===== src/rtl/fir_deconvolver.sv =====
// Inverse of the 4-tap FIR link stage: rebuilds x[n] = y[n] - sum c[k]*x[n-k]
// with a single time-shared multiplier stepping one tap per cycle.

module fir_deconvolver_chk #(
    parameter int W = 16
) (
    input logic         clk,
    input logic         reset_n,
    input logic         clear,
    input logic         in_ready,
    input logic         out_valid,
    input logic         out_ready,
    input logic [W-1:0] out_data
);

    property p_stall_hold;
        @(posedge clk) disable iff (!reset_n)
            (out_valid && !out_ready && !clear) |=> (out_valid && $stable(out_data));
    endproperty

    property p_no_bypass;
        @(posedge clk) disable iff (!reset_n)
            out_valid |-> !in_ready;
    endproperty

    a_stall_hold: assert property (p_stall_hold);
    a_no_bypass:  assert property (p_no_bypass);

endmodule

module fir_deconvolver #(
    parameter int              N      = 4,
    parameter logic [16*N-1:0] COEFFS = {16'sd4, 16'sd3, 16'sd2, 16'sd0},
    parameter int              ACC_W  = 40
) (
    input  logic               clk,
    input  logic               reset_n,
    input  logic               clear,
    input  logic               in_valid,
    output logic               in_ready,
    input  logic signed [31:0] in_data,
    output logic               out_valid,
    input  logic               out_ready,
    output logic signed [15:0] out_data,
    output logic               out_sat
);

    localparam int TAP_W = $clog2(N);
    localparam logic signed [ACC_W-1:0] SAT_MAX = ACC_W'(32'sd32767);
    localparam logic signed [ACC_W-1:0] SAT_MIN = ACC_W'(-32'sd32768);

    typedef enum logic [1:0] {
        S_IDLE = 2'd0,
        S_MAC  = 2'd1,
        S_OUT  = 2'd2
    } state_t;

    function automatic logic signed [15:0] sat16(input logic signed [ACC_W-1:0] v);
        logic signed [15:0] r;
        if (v > SAT_MAX) begin
            r = 16'sh7fff;
        end else if (v < SAT_MIN) begin
            r = 16'sh8000;
        end else begin
            r = v[15:0];
        end
        return r;
    endfunction

    function automatic logic clipped(input logic signed [ACC_W-1:0] v);
        return (v > SAT_MAX) || (v < SAT_MIN);
    endfunction

    state_t                    state_q, state_d;
    logic signed [ACC_W-1:0]   acc_q, acc_d;
    logic [TAP_W-1:0]          tap_q, tap_d;
    logic signed [15:0]        hist_q [N-1];
    logic signed [15:0]        hist_d [N-1];
    logic signed [15:0]        out_data_q, out_data_d;
    logic                      out_sat_q, out_sat_d;
    logic                      out_valid_q, out_valid_d;
    logic                      alive_q, alive_d;

    logic                      in_ready_s;
    logic signed [15:0]        coef_s;
    logic signed [15:0]        mac_hist_s;
    logic signed [31:0]        prod_s;
    logic signed [ACC_W-1:0]   acc_sub_s;
    logic signed [15:0]        final_x_s;

    // Tap mux, shared multiply-subtract and FSM next-state.
    always_comb begin
        state_d     = state_q;
        acc_d       = acc_q;
        tap_d       = tap_q;
        hist_d      = hist_q;
        out_data_d  = out_data_q;
        out_sat_d   = out_sat_q;
        out_valid_d = out_valid_q;
        alive_d     = 1'b1;
        coef_s      = 16'sd0;
        mac_hist_s  = 16'sd0;

        for (int k = 0; k < N - 1; k++) begin
            coef_s     = (tap_q == TAP_W'(k + 1)) ? COEFFS[16*(k+1) +: 16] : coef_s;
            mac_hist_s = (tap_q == TAP_W'(k + 1)) ? hist_q[k] : mac_hist_s;
        end

        prod_s    = coef_s * mac_hist_s;
        acc_sub_s = acc_q - {{(ACC_W-32){prod_s[31]}}, prod_s};
        final_x_s = sat16(acc_sub_s);

        // Ready only once out of reset, in IDLE, and never while flushing.
        in_ready_s = alive_q && (state_q == S_IDLE) && !clear;

        if (clear) begin
            state_d     = S_IDLE;
            acc_d       = '0;
            tap_d       = '0;
            out_valid_d = 1'b0;
            out_sat_d   = 1'b0;
            for (int k = 0; k < N - 1; k++) begin
                hist_d[k] = 16'sd0;
            end
        end else begin
            case (state_q)
                S_IDLE: begin
                    if (in_valid && in_ready_s) begin
                        acc_d   = {{(ACC_W-32){in_data[31]}}, in_data};
                        tap_d   = TAP_W'(1);
                        state_d = S_MAC;
                    end else begin
                        state_d = S_IDLE;
                    end
                end
                S_MAC: begin
                    acc_d = acc_sub_s;
                    if (tap_q == TAP_W'(N - 1)) begin
                        // History keeps the clipped value so the encoder side sees the same sample.
                        out_data_d  = final_x_s;
                        out_sat_d   = clipped(acc_sub_s);
                        out_valid_d = 1'b1;
                        hist_d[0]   = final_x_s;
                        for (int k = 1; k < N - 1; k++) begin
                            hist_d[k] = hist_q[k-1];
                        end
                        tap_d   = '0;
                        state_d = S_OUT;
                    end else begin
                        tap_d   = tap_q + TAP_W'(1);
                        state_d = S_MAC;
                    end
                end
                S_OUT: begin
                    if (out_ready) begin
                        out_valid_d = 1'b0;
                        state_d     = S_IDLE;
                    end else begin
                        state_d = S_OUT;
                    end
                end
                default: begin
                    state_d     = S_IDLE;
                    out_valid_d = 1'b0;
                end
            endcase
        end
    end

    // State and datapath registers.
    always_ff @(posedge clk or negedge reset_n) begin
        if (!reset_n) begin
            state_q     <= S_IDLE;
            acc_q       <= '0;
            tap_q       <= '0;
            out_data_q  <= 16'sd0;
            out_sat_q   <= 1'b0;
            out_valid_q <= 1'b0;
            alive_q     <= 1'b0;
            for (int k = 0; k < N - 1; k++) begin
                hist_q[k] <= 16'sd0;
            end
        end else begin
            state_q     <= state_d;
            acc_q       <= acc_d;
            tap_q       <= tap_d;
            out_data_q  <= out_data_d;
            out_sat_q   <= out_sat_d;
            out_valid_q <= out_valid_d;
            alive_q     <= alive_d;
            hist_q      <= hist_d;
        end
    end

    assign in_ready  = in_ready_s;
    assign out_valid = out_valid_q;
    assign out_data  = out_data_q;
    assign out_sat   = out_sat_q;

    fir_deconvolver_chk #(
        .W(16)
    ) u_chk (
        .clk      (clk),
        .reset_n  (reset_n),
        .clear    (clear),
        .in_ready (in_ready_s),
        .out_valid(out_valid_q),
        .out_ready(out_ready),
        .out_data (out_data_q)
    );

endmodule


===== config.mk =====
export PLATFORM = asap7
export DESIGN_NAME = fir_deconvolver
export DESIGN_NICKNAME = d
export VERILOG_FILES = /design/src/rtl/fir_deconvolver.sv
export SDC_FILE = /design/constraint.sdc
export NUM_CORES = 1
export LEC_CHECK = 0
export BUFFER_PORTS_ARGS = -buffer_cell BUFx3_ASAP7_75t_R
export CAP_MARGIN = 5
export CELL_PAD_IN_SITES_DETAIL_PLACEMENT = 1
export CELL_PAD_IN_SITES_GLOBAL_PLACEMENT = 2
export CORE_AREA = 1 1 21.5 26.7
export CORNER = TC
export DETAILED_ROUTE_END_ITERATION = 8
export DIE_AREA = 0 0 22.5 27.7
export PLACE_DENSITY_LB_ADDON = 0.1
export SYNTH_ARGS = -nofsm -noshare
export SYNTH_HDL_FRONTEND = slang
export SYNTH_SLANG_ARGS = --single-unit

===== constraint.sdc =====
# times in ps, capacitances in fF
create_clock -name clk -period 1020 [get_ports clk]
set_clock_uncertainty 15 [all_clocks]
set_input_delay 102 -clock clk [delete_from_list [all_inputs] [get_ports clk]]
set_output_delay 102 -clock clk [all_outputs]
set_load 1 [all_outputs]

* Word-level counts from Yosys, hierarchy flattened
Cells that the tools add are included.
** Storage, ports and cells
- Logic and storage cells :: 68
- Output and inout bits :: 19
- Input port bits :: 37
- Bits in registers :: 111
** Cells by class
- Add/sub/neg operators :: 2
- Bitwise logic cells :: 1
- Muxes and demuxes :: 30
- Multiply operators :: 1
- Reduce and logical (&&, ||, !) cells :: 13
- Equality and inequality tests :: 9
- Order comparisons :: 2
** Operators with widths (count)
- $mux 48 :: 3
- $mux 16 :: 5
- $mux 40 :: 2
- $pmux 40 s2 :: 1
- $gt 40x16->1 const B :: 1
- $lt 40x16->1 const B :: 1
- $sub 40x40->40 :: 1
- $mul 4x16->20 :: 1
- $mux 2 :: 8
- $mux 1 :: 7
- $eq 2x2->1 const B :: 3
- $ne 3x3->1 const B :: 2
- $pmux 2 s3 :: 1
- $reduce_and 3->1 :: 2
- $eq 2x1->1 const B :: 2
- $pmux 2 s2 :: 1
- $reduce_and 2->1 :: 2
- $reduce_bool 2->1 :: 2
- $logic_and 1x1->1 :: 3
- $mux 3 :: 1
- $ne 3x2->1 const B :: 1
- $pmux 1 s3 :: 1
- $reduce_bool 3->1 :: 1
- $add 2x1->2 const B :: 1
- other kinds (5) :: 5

* Logic depth before layout (Yosys ltp)
Gate-level depths: netlist of the first run.
- Word-level depth :: 12
- Depth in mapped cells :: 25
- Gate-level depth less buffers :: 21

* Worst setup path before layout of the first run
Ideal clock, no wire load.
- Path kind :: reg2reg
- Start :: reg tap_q[0]
- End :: reg hist_q[32] (netlist name)
- Path buffers :: 4
- Setup time :: 21.3 ps
- Data arrival time :: 826.3 ps
- Clock period less this slack :: 862.7 ps
- Cell stages (with the launch flop) :: 25
- Setup slack :: 157.3 ps
- Required time :: 983.7 ps
- Path through :: DFFASRHQNx1 > INVx2 > BUFx6f > BUFx2 > AND2x2 > AO21x1 > OA21x2 > FAx1 > INVx1 > AOI21x1 > AOI211x1 > OR3x1 > BUFx6f > OA211x2 > OR4x1 > OR4x1 > OR3x1 > AO21x1 > OA31x2 > XNOR2x2 > AND5x1 > AND5x1 > OA21x2 > BUFx2 > AO221x1
** On the way
- Word-level cells in the longest chain between the ends :: 12
- Elaborated cells on any way between the ends :: 20
- Those cells by class :: add/sub (1); mul (1); order compare (2); eq/ne (3); mux (11); reduce/logical (2)
** RTL lines
- start, declared :: line 76 : logic [TAP_W-1:0] tap_q, tap_d;
- start signal, assigned :: line 186 : tap_q <= tap_d;
- $eq 2x1->1 :: line 105, 106
- $mux 16 or $mux 2 (tied branches) (2 in a row) :: line 106, 105
- $mux 16 or $mux 3 (tied branches) :: line 106, 105
- $mul 4x16->20 :: line 109 : prod_s = coef_s * mac_hist_s;
- $sub 40x40->40 :: line 110 : acc_sub_s = acc_q - {{(ACC_W-32){prod_s[31]}}, prod_s};
- $lt 40x16->1 :: line 62 : end else if (v < SAT_MIN) begin
- $mux 16 :: line 62
- $mux 16 :: line 60 : if (v > SAT_MAX) begin
- $mux 48 :: line 138 : if (tap_q == TAP_W'(N - 1)) begin
- $mux 48 :: line 126 : case (state_q)
- $mux 48 :: line 116 : if (clear) begin
- end signal, assigned :: line 191 : hist_q <= hist_d;
- end, declared :: line 77 : logic signed [15:0] hist_q [N-1];
Several ways; a longest one is shown, not always the timed one. The select of a mux whose other input is x is not followed.
A chain may end at the register's enable or synchronous reset.

* Worst setup path after layout of the first run
- Start :: reg tap_q[1]
- End :: reg out_data_q[5] (netlist: out_data[5])
** On the way
- Word-level cells in the longest chain between the ends :: 9
- Elaborated cells on any way between the ends :: 16
- Those cells by class :: add/sub (1); mul (1); order compare (2); eq/ne (3); mux (8); reduce/logical (1)
** RTL lines
- $eq 2x1->1 :: line 105, 106
- $mux 16 or $mux 2 (tied branches) (2 in a row) :: line 106, 105
- $mux 16 or $mux 3 (tied branches) :: line 106, 105
- $mul 4x16->20 :: line 109
- $sub 40x40->40 :: line 110
- $lt 40x16->1 :: line 62
- $mux 16 :: line 62
- $mux 16 :: line 60
- end signal, assigned :: line 187 : out_data_q <= out_data_d;
- end, declared :: line 79 : logic signed [15:0] out_data_q, out_data_d;
Several ways; a longest one is shown, not always the timed one.

==> metrics.log, run 1 <==
[metrics] beginning of the worst register-to-register path: tap_q[1]$_DFFE_PN0P_
[metrics] post-DR wirelength/cell: 3.10 um
[metrics] floorplan die height: 27.7 um
[metrics] maximum ir drop on the vdd rail: 0.879 mV
[metrics] TritonCTS buffer count: 9
[metrics] startpoint of the most critical hold path: hist_q[3]$_DFFE_PN0P_
[metrics] worst-margin pin slew: 216 ps
[metrics] wire length of the first global-routing pass: 6660 um
[metrics] detailed-routed wire length on M3: 2520 um
[metrics] worst hold margin: 42.0 ps
[metrics] cells along the critical path: BUFx3, OA21x2, FAx1, INVx1, AOI21x1, AOI211x1, OR3x1, OA211x2, OR4x1, OR4x1, OR3x1, AO21x1, OA31x2, XNOR2x2, AND5x1, AND5x1, OA21x2, AO221x1
[metrics] Post-synth ARST share: 1.00
[metrics] total chip power: 378 uW
[metrics] net count of the finished layout: 1324
[metrics] M4 routed WL: 125 um
[metrics] Pleak: 130 nW
[metrics] Worst-Skew Late Latency: 63 ps
[metrics] hold-fix buffers at CTS: 0
[metrics] main flop type after synthesis: DFFASRHQNx1_ASAP7_75t_R
[metrics] post-layout utilization of the core: 0.320
[metrics] Post-Synthesis Cell Area: 155 um^2
[metrics] number of slew-limit violations in the final report: 0
[metrics] synthesized-area fraction occupied by and/or/nand/nor cells: 0.248
[metrics] count of mapped cells out of synthesis: 1191
[metrics] Slowest cell on crit path: OR3x1_ASAP7_75t_R
[metrics] number of placement rows: 94
[metrics] CP max FO: 54
[metrics] pin count of the biggest net entering global routing: 62
[metrics] Largest delay share family, worst path: compound AO/OA/AOI/OAI gates
[metrics] Crit path arrival time: 983 ps
[metrics] routed vias/inst: 8.01
[metrics] GR Overflow Total: 0
[metrics] sequential share of the synthesized area: 0.272
[metrics] type of destination of the critical path: flop
[metrics] count of max-cap constraint violations: 0
[metrics] class of the tightest hold or removal check: reg -> reg
[metrics] number of buffers and inverters on the critical path: 2
[metrics] Max Clock Freq: 1050 MHz
[metrics] All-Layer GR Usage: 0.0875
[metrics] Clock Pin Slew Worst Setup and Hold Paths: 26 ps
[metrics] total of warnings raised by yosys: 1
[metrics] Starting Density: 0.298
[metrics] maximum single-stage delay on the critical path: 74 ps
[metrics] Port-buffer cells: 55
[metrics] total via count after detailed routing: 11800
[metrics] minimum clock period after layout: 954 ps
[metrics] Total Negative Setup Slacks: 0 ps
[metrics] critical path start-end classification: reg -> reg
[metrics] count of TritonRoute iterations in the first routing pass: 4
[metrics] number of synthesized register bits: 111
[metrics] Core Footprint: 519 um^2
[metrics] placed wire-length estimate: 3460 um
[metrics] I/O pin count: 56
[metrics] post-CTS setup-driven buffer insertion count: 0
[metrics] power density over cell area: 2270 mW/mm^2
[metrics] required time of the critical path: 1049 ps
[metrics] post-CTS resize count: 0
[metrics] post-synthesis share of cell area spent on xor and xnor gates: 0.0918
[metrics] crit start category: flop
[metrics] total inserted antenna cells: 0
[metrics] routability-driven placement congestion ratio: 0.564
[metrics] final setup fails: 0
[metrics] initial detailed-routing violation count: 330
[metrics] Distinct cells, synth: 43
[metrics] Area growth, synth to finish: 7.63%
[metrics] average footprint of a synthesized cell: 0.130 um^2
[metrics] root buffer cell: BUFx8_ASAP7_75t_R
[metrics] DIE WIDTH: 22.5 um
[metrics] arithmetic-cell share of the synthesized area counting full adders, half adders and majority gates: 0.00858
[metrics] unrepaired setup endpoints after global routing: false
[metrics] vias in the first global route: 10700
[metrics] buffers from clock root to sink, at most: 2
[metrics] headroom to the max-slew limit: 0.326
[metrics] fraction of layout instances using a drive strength above 1: 0.331
[metrics] post-route clock period utilization: 0.935
[metrics] largest family of logic cells by synthesized area: compound AO/OA/AOI/OAI gates
[metrics] DRC violation count after routing: 0
[metrics] compound-cell area share of the yosys netlist: 0.294
[metrics] H-tree levels: 3
[metrics] worst setup path startpoint: tap_q[1]$_DFFE_PN0P_
[metrics] clock tree from TritonCTS: done
[metrics] Hold Vio Cnt, Final: 0
[metrics] result of the run: complete, no violations
[metrics] WL M2: 1860 um
[metrics] detailed-route wire length: 4580 um
[metrics] area of the die: 623 um^2
[metrics] antenna-violating nets left: 0
[metrics] CTS Sinks: 111
power by group:
part	switching, mW	total, mW	leakage, nW	internal [mW]
clock network	0.0590	0.0956	3.45	0.0366
logic	0.0940	0.183	110	0.0885
registers	0.0133	0.100	16.3	0.0868
synthesized netlist by cell type (30+ instances only):
cell type                count  area share
AND2x2_ASAP7_75t_R          46       0.026
AND3x1_ASAP7_75t_R          49       0.028
AO21x1_ASAP7_75t_R          69       0.039
AO221x1_ASAP7_75t_R         40       0.038
BUFx2_ASAP7_75t_R           75       0.035
DFFASRHQNx1_ASAP7_75t_R    111        0.27
INVx1_ASAP7_75t_R          114       0.032
NAND2x1_ASAP7_75t_R         56       0.032
OA211x2_ASAP7_75t_R         81       0.061
OA21x2_ASAP7_75t_R          59       0.039
OAI22x1_ASAP7_75t_R         30       0.028
OR2x2_ASAP7_75t_R           36       0.020
OR3x1_ASAP7_75t_R           65       0.037
OR4x1_ASAP7_75t_R           39       0.026
XNOR2x2_ASAP7_75t_R         73       0.076
registers in the layout (all words and copies together), names as in the netlist:
| signal | cells |
|---|---|
| hist_q | 48 |
| state_q | 2 |
| alive_q | 1 |
| out_sat | 1 |
| acc_q | 40 |
| out_valid | 1 |
| out_data | 16 |
| tap_q | 2 |
stage by stage:
stage | setup slack [ps] | area, um^2 | cells
3_5_place_dp | 74.6 | 163 | 1462
2_1_floorplan | 157 | 159 | 1302
4_1_cts | 72.4 | 166 | 1478
3_3_place_gp | 81.2 | 163 | 1462
5_1_grt | 41.3 | 166 | 1478
6_report | 66.5 | 166 | 1478
cell families (layout without fill, tap and decap cells):
family,Yosys count,count (layout)
and+or+nand+nor,398,398
AOI/OAI and AO/OA,368,368
buffers and inverters,216,204
DFF,111,111
xor gates and xnor gates,88,88
adders and majority gates,9,9
other,1,112
per-layer routing:
metal	track usage	share of wire
M7	0	0
M6	0	0
M5	0.0176	0.016
M4	0.00933	0.027
M3	0.200	0.55
M2	0.192	0.41
layout make-up:
cell class                 instances  area (um^2)
tie                              112         4.90
fill                            2905          353
inverter                         117         5.16
tap                              188         5.48
multi-input combinational        863         99.3
sequential                       111         42.1
clock inverter                     7         1.56
timing repair buffer              71         6.33
clock buffer                       9         1.57
path summary, 6_finish.rpt:
check | end | slack (ps) | cells past startpoint
setup reg to reg | out_data[5]$_DFFE_PN0P_ | 66 | 18
max in group asynchronous | acc_q[5]$_DFFE_PN0P_ | 760 | 2
hold / removal | hist_q[3]$_DFFE_PN0P_ | 42 | 1
min in group asynchronous | hist_q[18]$_DFFE_PN0P_ | 52 | 1
setup / recovery | out_data[5]$_DFFE_PN0P_ | 66 | 18
hold reg to reg | hist_q[3]$_DFFE_PN0P_ | 42 | 1
cells in the final DEF (no fill, tap or decap), drive strengths merged, types with 36 or more instances in the layout:
cell type	netlist	layout
OA21	59	59
XNOR2	79	79
OA211	81	81
TIEHI	1	112
OR4	39	39
AND3	49	49
INV	117	121
AND2	46	46
DFFASRHQN	111	111
AO221	40	40
OR2	36	36
OR3	65	65
AO21	69	69
NAND2	56	56
BUF	99	80
No activity file was read; power rests on OpenSTA's default activity.
==> run 2: changes to the inputs <==
==> constraint.sdc (replaced) <==
# times in ps, capacitances in fF
create_clock -name clk -period 790 [get_ports clk]
set_clock_uncertainty 15 [all_clocks]
set_input_delay 79 -clock clk [delete_from_list [all_inputs] [get_ports clk]]
set_output_delay 79 -clock clk [all_outputs]
set_load 1 [all_outputs]
==> run 2 against run 1 <==
Net effect: the flow now finishes with violations (setup timing); sequential power up 29%; design area increased by 13%; wire length grew 4.6%; critical endpoint is now hist_q[40]$_DFFE_PN0P_; first-iteration DRC count decreased by 8.2%.
==> metrics.log, run 2 (synthesized netlist as in run 1, its figures left out) <==
[metrics] Clock Pin Slew Worst Setup and Hold Paths: 25 ps (was 26 ps)
[metrics] Max Clock Freq: 1230 MHz (was 1050 MHz)
[metrics] part of the total power dissipated in combinational logic: 0.528 (was 0.483)
[metrics] routed vias/inst: 7.53 (was 8.01)
[metrics] placed wire-length estimate: 3680 um (was 3460 um)
[metrics] I/O pin count: 56 (unchanged)
[metrics] TritonCTS buffer count: 9 (unchanged)
[metrics] detailed-route wire length: 4790 um (was 4580 um)
[metrics] count of max-cap constraint violations: 0 (unchanged)
[metrics] result of the run: complete, but fails checks (was complete, no violations)
[metrics] Final WS setup: -22.2 ps (was 66.5 ps)
[metrics] power density over cell area: 2880 mW/mm^2 (was 2270 mW/mm^2)
[metrics] Core Footprint: 519 um^2 (unchanged)
[metrics] worst-margin pin slew: 207 ps (was 216 ps)
[metrics] most common cell after layout, fill and taps aside: BUFx3_ASAP7_75t_R (was INVx1_ASAP7_75t_R)
[metrics] leading cell types in the layout, fill and taps excluded: BUFx3_ASAP7_75t_R, INVx1_ASAP7_75t_R, TIEHIx1_ASAP7_75t_R, DFFASRHQNx1_ASAP7_75t_R, OA211x2_ASAP7_75t_R (was INVx1_ASAP7_75t_R, TIEHIx1_ASAP7_75t_R, DFFASRHQNx1_ASAP7_75t_R, OA211x2_ASAP7_75t_R, XNOR2x2_ASAP7_75t_R)
[metrics] total chip power: 539 uW (was 378 uW)
[metrics] headroom to the max-slew limit: 0.354 (was 0.326)
[metrics] Starting Density: 0.298 (unchanged)
[metrics] fraction of layout instances using a drive strength above 1: 0.433 (was 0.331)
[metrics] design internal power: 316 uW (was 212 uW)
[metrics] number of slew-limit violations in the final report: 0 (unchanged)
[metrics] area of the die: 623 um^2 (unchanged)
[metrics] storage element area: 42.1 um^2 (unchanged)
[metrics] Worst-Skew Late Latency: 64 ps (was 63 ps)
[metrics] Total Negative Setup Slacks: -605 ps (was 0 ps)
[metrics] total inserted antenna cells: 0 (unchanged)
[metrics] fill cell instance count of the final layout: 3087 (was 2905)
[metrics] total via count after detailed routing: 12700 (was 11800)
[metrics] floorplan die height: 27.7 um (unchanged)
[metrics] crit start category: flop (unchanged)
[metrics] post-detailed-placement cell area: 181 um^2 (was 163 um^2)
[metrics] buffers from clock root to sink, at most: 2 (unchanged)
[metrics] area taken by multi-input logic gates: 100 um^2 (was 99.3 um^2)
[metrics] Area growth, synth to finish: 21.3% (was 7.63%)
[metrics] register with the highest flop count: hist_q (unchanged)
[metrics] post-route cell area: 188 um^2 (was 166 um^2)
[metrics] hold-fix buffers at CTS: 0 (unchanged)
[metrics] DRC violation count after routing: 0 (unchanged)
[metrics] net count of the finished layout: 1536 (was 1324)
[metrics] critical path start-end classification: reg -> reg (unchanged)
[metrics] clock tree from TritonCTS: done (unchanged)
[metrics] Port-buffer cells: 55 (unchanged)
[metrics] DIE WIDTH: 22.5 um (unchanged)
[metrics] H-tree levels: 3 (unchanged)
[metrics] number of flip-flops in the largest register: 48 (unchanged)
[metrics] fraction of power spent switching nets: 0.415 (was 0.440)
[metrics] All-Layer GR Usage: 0.0913 (was 0.0875)
[metrics] count of TritonRoute iterations in the first routing pass: 4 (unchanged)
[metrics] sequential share of power: 0.240 (was 0.265)
[metrics] root buffer cell: BUFx8_ASAP7_75t_R (unchanged)
[metrics] required time of the critical path: 830 ps (was 1049 ps)
[metrics] vias in the first global route: 11900 (was 10700)
[metrics] wire length of the first global-routing pass: 6990 um (was 6660 um)
[metrics] post-route clock period utilization: 1.03 (was 0.935)
[metrics] Pleak: 174 nW (was 130 nW)
[metrics] number of placement rows: 94 (unchanged)
[metrics] GR Overflow Total: 0 (unchanged)
[metrics] final setup fails: 31 (was 0)
[metrics] minimum clock period after layout: 812 ps (was 954 ps)
[metrics] unrepaired setup endpoints after global routing: true (was false)
[metrics] CTS Sinks: 111 (unchanged)
[metrics] violated checks: setup timing
[metrics] CP max FO: 10 (was 54)
[metrics] post-DR wirelength/cell: 2.83 um (was 3.10 um)
[metrics] pin count of the biggest net entering global routing: 64 (was 62)
[metrics] maximum ir drop on the vdd rail: 1.36 mV (was 0.879 mV)
[metrics] Crit path arrival time: 852 ps (was 983 ps)
[metrics] class of the tightest hold or removal check: in -> async (was reg -> reg)
[metrics] net switching power: 224 uW (was 166 uW)
[metrics] routability-driven placement congestion ratio: 0.590 (was 0.564)
[metrics] type of destination of the critical path: flop (unchanged)
[metrics] DP Worst Slack: -27.3 ps (was 74.6 ps)
[metrics] Hold Vio Cnt, Final: 0 (unchanged)
[metrics] clock network power share: 0.232 (was 0.253)
[metrics] antenna-violating nets left: 0 (unchanged)
[metrics] initial detailed-routing violation count: 303 (was 330)
## run 2: cell count changes in the layout (fill, tap and decap cells not counted), sizes merged
cell,previous run,this run
INV,121,120
CKINVDC,3,2
BUF,80,294
## run 2: worst max-delay path: stages (launching register included)
cell and delay (ps):
DFFASRHQNx1_ASAP7_75t_R 70, BUFx3_ASAP7_75t_R 36, AND2x2_ASAP7_75t_R 26, OR4x1_ASAP7_75t_R 36, AO222x2_ASAP7_75t_R 46, OA211x2_ASAP7_75t_R 40, OA211x2_ASAP7_75t_R 39, OR4x1_ASAP7_75t_R 49
AND2x2_ASAP7_75t_R 29, XNOR2x1_ASAP7_75t_R 29, OR5x1_ASAP7_75t_R 49, OA211x2_ASAP7_75t_R 34, OA21x2_ASAP7_75t_R 37, OR4x1_ASAP7_75t_R 45, AND3x1_ASAP7_75t_R 23, OR5x1_ASAP7_75t_R 46
OR4x1_ASAP7_75t_R 39, OA31x2_ASAP7_75t_R 41, BUFx6f_ASAP7_75t_R 32, AO221x1_ASAP7_75t_R 32
## run 2: layout make-up
cell class | instances | share of cell area
flip-flops and latches | 111 | 0.224
well taps | 188 | 0.0292
clock buffers | 11 | 0.0106
multi-input cells | 863 | 0.536
repair buffers | 283 | 0.141
tie cells | 112 | 0.0261
inverters | 117 | 0.0275
clock inverters | 5 | 0.00560
## run 2: what timing repair did
action                                  in CTS  in global routing
gates cloned                                 5                  3
gates resized for setup                     24                 10
pin swaps                                   39                 26
setup buffers                                7                  4
endpoints found under the setup margin      31                 31
## run 2: path summary, 6_finish.rpt
| kind | from | depth (start not counted) | endpoint | slack, ps |
|---|---|---|---|---|
| max | hist_q[19]$_DFFE_PN0P_ | 19 | hist_q[40]$_DFFE_PN0P_ | -22 |
| min | reset_n | 1 | out_data[5]$_DFFE_PN0P_ | 16 |
| max reg2reg | hist_q[19]$_DFFE_PN0P_ | 19 | hist_q[40]$_DFFE_PN0P_ | -22 |
| min reg2reg | hist_q[14]$_DFFE_PN0P_ | 1 | hist_q[14]$_DFFE_PN0P_ | 41 |
| max in group asynchronous | reset_n | 2 | acc_q[14]$_DFFE_PN0P_ | 612 |
| min in group clk | clear | 2 | out_valid$_DFFE_PN0P_ | 21 |
## run 2: per-stage QoR
stage	instances	hold WS, ps	utilization
after floorplan	1302	40.1	-
after global placement	1655	41.9	0.349
after detailed placement	1655	42.1	0.349
after CTS	1683	15.3	0.359
after global routing	1690	13.3	0.361
final	1690	15.8	0.361
## run 2: layer usage
metal / global-route usage / vias up / wire length (um)
M7: 0 / - / 0
M6: 0 / 0 / 0
M5: 0.0215 / 0 / 102
M4: 0.0103 / 66 / 142
M3: 0.206 / 327 / 2610
M2: 0.200 / 7507 / 1930
M1: - / 4834 / -
## run 2: power groups by stage
stage                     Sequential [mW]  Combinational (mW)  Clock [mW]
after floorplan                     0.122               0.208           0
after global placement              0.132               0.278           0
after detailed placement            0.132               0.278           0
after CTS                           0.129               0.283       0.129
after global routing                0.130               0.297       0.135
final                               0.129               0.285       0.125
==> run 3: changes to the inputs <==
--- a/config.mk
+++ b/config.mk
@@ -5,14 +5,16 @@
 export SDC_FILE = /design/constraint.sdc
 export NUM_CORES = 1
 export LEC_CHECK = 0
+export ABC_AREA = 1
+export ABC_CLOCK_PERIOD_IN_PS = 790
 export BUFFER_PORTS_ARGS = -buffer_cell BUFx3_ASAP7_75t_R
 export CAP_MARGIN = 5
 export CELL_PAD_IN_SITES_DETAIL_PLACEMENT = 1
 export CELL_PAD_IN_SITES_GLOBAL_PLACEMENT = 2
-export CORE_AREA = 1 1 21.5 26.7
+export CORE_AREA = 1 1 22.7 28.3
 export CORNER = TC
 export DETAILED_ROUTE_END_ITERATION = 8
-export DIE_AREA = 0 0 22.5 27.7
+export DIE_AREA = 0 0 23.7 29.3
 export PLACE_DENSITY_LB_ADDON = 0.1
 export SYNTH_ARGS = -nofsm -noshare
 export SYNTH_HDL_FRONTEND = slang
==> run 3 against run 2 <==
Net effect: the run now ends clean; critical path depth increased by 12; sequential share of layout area decreased by 2.2 points; largest power group unchanged; wire length increased by 8.5%; clock-buffer cell count decreased by 1; register-to-register slack improved by 41 ps.
==> metrics.log, run 3 <==
[metrics] antenna-violating nets left: 0 (unchanged)
[metrics] sequential share of the synthesized area: 0.241 (was 0.272)
[metrics] DP Worst Slack: -12.1 ps (was -27.3 ps)
[metrics] non-filler instance count after layout: 1979 (was 1690)
[metrics] critical path start-end classification: reg -> reg (unchanged)
[metrics] Post-Synthesis Cell Area: 175 um^2 (was 155 um^2)
[metrics] power density over cell area: 3060 mW/mm^2 (was 2880 mW/mm^2)
[metrics] All-Layer GR Usage: 0.0907 (was 0.0913)
[metrics] TritonCTS buffer count: 9 (unchanged)
[metrics] required time of the critical path: 815 ps (was 830 ps)
[metrics] fraction of layout instances using a drive strength above 1: 0.274 (was 0.433)
[metrics] worst hold margin: 4.74 ps (was 15.8 ps)
[metrics] result of the run: complete, no violations (was complete, but fails checks)
[metrics] post-synthesis share of cell area spent on xor and xnor gates: 0.0588 (was 0.0918)
[metrics] main flop type after synthesis: DFFASRHQNx1_ASAP7_75t_R (unchanged)
[metrics] clock network power share: 0.188 (was 0.232)
[metrics] maximum single-stage delay on the critical path: 67 ps (was 70 ps)
[metrics] vias in the first global route: 13100 (was 11900)
[metrics] Slowest cell on crit path: DFFASRHQNx1_ASAP7_75t_R (unchanged)
[metrics] largest family of logic cells by synthesized area: compound AO/OA/AOI/OAI gates (unchanged)
[metrics] clock tree from TritonCTS: done (unchanged)
[metrics] compound-cell area share of the yosys netlist: 0.306 (was 0.294)
[metrics] pin count of the biggest net entering global routing: 78 (was 64)
[metrics] CP max FO: 16 (was 10)
[metrics] Core Footprint: 585 um^2 (was 519 um^2)
[metrics] post-DR wirelength/cell: 2.62 um (was 2.83 um)
[metrics] total of warnings raised by yosys: 1 (unchanged)
[metrics] hold-fix buffers at CTS: 0 (unchanged)
[metrics] Crit path arrival time: 796 ps (was 852 ps)
[metrics] DIE WIDTH: 23.7 um (was 22.5 um)
[metrics] Distinct cells, synth: 39 (was 43)
[metrics] Hold Vio Cnt, Final: 0 (unchanged)
[metrics] Total Negative Setup Slacks: 0 ps (was -605 ps)
[metrics] initial detailed-routing violation count: 230 (was 303)
[metrics] most common cell after layout, fill and taps aside: BUFx3_ASAP7_75t_R (unchanged)
[metrics] number of synthesized register bits: 111 (unchanged)
[metrics] wire length of the first global-routing pass: 7740 um (was 6990 um)
[metrics] routed vias/inst: 6.93 (was 7.53)
[metrics] Pleak: 183 nW (was 174 nW)
[metrics] area of the die: 694 um^2 (was 623 um^2)
[metrics] post-layout utilization of the core: 0.356 (was 0.361)
[metrics] arithmetic-cell share of the synthesized area counting full adders, half adders and majority gates: 0.00309 (was 0.00858)
[metrics] class of the tightest hold or removal check: in -> async (unchanged)
[metrics] total via count after detailed routing: 13700 (was 12700)
[metrics] headroom to the max-slew limit: 0.240 (was 0.354)
[metrics] unrepaired setup endpoints after global routing: true (unchanged)
[metrics] type of destination of the critical path: flop (unchanged)
[metrics] design internal power: 336 uW (was 316 uW)
[metrics] Area growth, synth to finish: 19.2% (was 21.3%)
[metrics] synthesized-area fraction occupied by and/or/nand/nor cells: 0.300 (was 0.248)
[metrics] Cells after DPL: 1931 (was 1655)
[metrics] Port-buffer cells: 55 (unchanged)
[metrics] buffers from clock root to sink, at most: 2 (unchanged)
[metrics] Post-synth ARST share: 1.00 (unchanged)
[metrics] top cell types by occurrence after synthesis: INVx1_ASAP7_75t_R, NAND2x1_ASAP7_75t_R, OAI21x1_ASAP7_75t_R (was INVx1_ASAP7_75t_R, DFFASRHQNx1_ASAP7_75t_R, OA211x2_ASAP7_75t_R)
[metrics] final setup fails: 0 (was 31)
[metrics] fraction of power spent switching nets: 0.471 (was 0.415)
[metrics] Final WS setup: 18.9 ps (was -22.2 ps)
[metrics] root buffer cell: BUFx8_ASAP7_75t_R (unchanged)
[metrics] Max Clock Freq: 1300 MHz (was 1230 MHz)
[metrics] H-tree levels: 3 (unchanged)
[metrics] top-area cell type share of the netlist area: 0.241 (was 0.272)
[metrics] GR Overflow Total: 0 (unchanged)
[metrics] routability-driven placement congestion ratio: 0.567 (was 0.590)
[metrics] average footprint of a synthesized cell: 0.120 um^2 (was 0.130 um^2)
[metrics] detailed-route wire length: 5190 um (was 4790 um)
[metrics] net count of the finished layout: 1813 (was 1536)
[metrics] DRC violation count after routing: 0 (unchanged)
[metrics] placed wire-length estimate: 4250 um (was 3680 um)
[metrics] crit start category: flop (unchanged)
[metrics] count of mapped cells out of synthesis: 1454 (was 1191)
[metrics] most used standard cell by instance count after synthesis: INVx1_ASAP7_75t_R (unchanged)
[metrics] count of max-cap constraint violations: 0 (unchanged)
[metrics] net switching power: 300 uW (was 224 uW)
[metrics] sequential share of power: 0.200 (was 0.240)
[metrics] register with the highest flop count: hist_q (unchanged)
[metrics] count of TritonRoute iterations in the first routing pass: 4 (unchanged)
[metrics] leading cell types in the layout, fill and taps excluded: BUFx3_ASAP7_75t_R, INVx1_ASAP7_75t_R, NAND2x1_ASAP7_75t_R, OAI21x1_ASAP7_75t_R, AOI21x1_ASAP7_75t_R (was BUFx3_ASAP7_75t_R, INVx1_ASAP7_75t_R, TIEHIx1_ASAP7_75t_R, DFFASRHQNx1_ASAP7_75t_R, OA211x2_ASAP7_75t_R)
[metrics] main area contributors after synthesis: DFFASRHQNx1_ASAP7_75t_R, OAI21x1_ASAP7_75t_R, AOI21x1_ASAP7_75t_R, NAND2x1_ASAP7_75t_R, NOR2x1_ASAP7_75t_R (was DFFASRHQNx1_ASAP7_75t_R, XNOR2x2_ASAP7_75t_R, OA211x2_ASAP7_75t_R, AO21x1_ASAP7_75t_R, OA21x2_ASAP7_75t_R)
[metrics] Starting Density: 0.299 (was 0.298)
[metrics] Clock Pin Slew Worst Setup and Hold Paths: 26 ps (was 25 ps)
[metrics] CTS Sinks: 111 (unchanged)
[metrics] cell taking the most area after synthesis: DFFASRHQNx1_ASAP7_75t_R (unchanged)
[metrics] I/O pin count: 56 (unchanged)
[metrics] Worst-Skew Late Latency: 64 ps (about the same)
[metrics] worst-margin pin slew: 243 ps (was 207 ps)
[metrics] floorplan die height: 29.3 um (was 27.7 um)
[metrics] number of slew-limit violations in the final report: 0 (unchanged)
[metrics] total inserted antenna cells: 0 (unchanged)
[metrics] number of placement rows: 100 (was 94)
[metrics] minimum clock period after layout: 771 ps (was 812 ps)
[metrics] part of the total power dissipated in combinational logic: 0.611 (was 0.528)
[metrics] number of flip-flops in the largest register: 48 (unchanged)
[metrics] post-route clock period utilization: 0.976 (was 1.03)
[metrics] maximum ir drop on the vdd rail: 1.10 mV (was 1.36 mV)
## run 3: stage by stage
step                total power [mW]  instance area (um^2)
floorplan                      0.419                   180
global placement               0.513                   201
global route                   0.666                   208
finish                         0.636                   208
detailed placement             0.513                   201
CTS                            0.635                   204
## run 3: cell families after synthesis
| group | Yosys count |
|---|---|
| adders and majority gates | 3 |
| AOI/OAI and AO/OA | 478 |
| and+or+nand+nor | 502 |
| DFF | 111 |
| other | 1 |
| buffers and inverters | 295 |
| xor gates and xnor gates | 64 |
## run 3: final timing paths
check	start	endpoint	slack [ps]	cells past startpoint
setup / recovery	tap_q[1]$_DFFE_PN0P_	hist_q[38]$_DFFE_PN0P_	19	31
hold / removal	reset_n	alive_q$_DFF_PN0_	5	1
setup reg to reg	tap_q[1]$_DFFE_PN0P_	hist_q[38]$_DFFE_PN0P_	19	31
hold reg to reg	acc_q[38]$_DFFE_PN0P_	acc_q[38]$_DFFE_PN0P_	51	1
max in group asynchronous	reset_n	hist_q[14]$_DFFE_PN0P_	611	2
min in group clk	in_valid	state_q[0]$_DFF_PN0_	17	2
## run 3: power by group through the flow
stage / Combinational [mW] / Clock (mW) / Sequential, mW
3_3_place_gp: 0.382 / 0 / 0.131
3_5_place_dp: 0.382 / 0 / 0.131
4_1_cts: 0.383 / 0.124 / 0.128
2_1_floorplan: 0.289 / 0 / 0.130
6_report: 0.389 / 0.120 / 0.127
5_1_grt: 0.410 / 0.128 / 0.128
## run 3: cell type report
class	instances	area, um^2
tie	112	4.90
clock buffer	10	1.75
clock inverter	6	1.36
multi-input combinational	1048	118
fill	3639	376
sequential	111	42.1
timing repair buffer	252	23.4
tap	200	5.83
inverter	240	11.0
## run 3: metal layers
layer | wire length, um | vias up | GRT usage
M1 | - | 5358 | -
M2 | 1950 | 7980 | 0.189
M3 | 3010 | 333 | 0.219
M4 | 169 | 50 | 0.0122
M5 | 61 | 0 | 0.0122
M6 | 0 | 0 | 0
M7 | 0 | - | 0
## run 3: what timing repair did
action	in CTS	in global routing
pin swaps	2	55
gates resized for setup	3	31
cloned	1	1
setup buffers	2	28
endpoints found under the setup margin	31	31
## run 3: critical path: cells and delay by family (launching register included)
| family | cells | cell delay [ps] |
|---|---|---|
| xor+xnor | 1 | 39 |
| buf+inv | 4 | 111 |
| flops | 1 | 67 |
| fa+ha+maj | 1 | 38 |
| compound gates | 10 | 195 |
| simple gates | 15 | 271 |
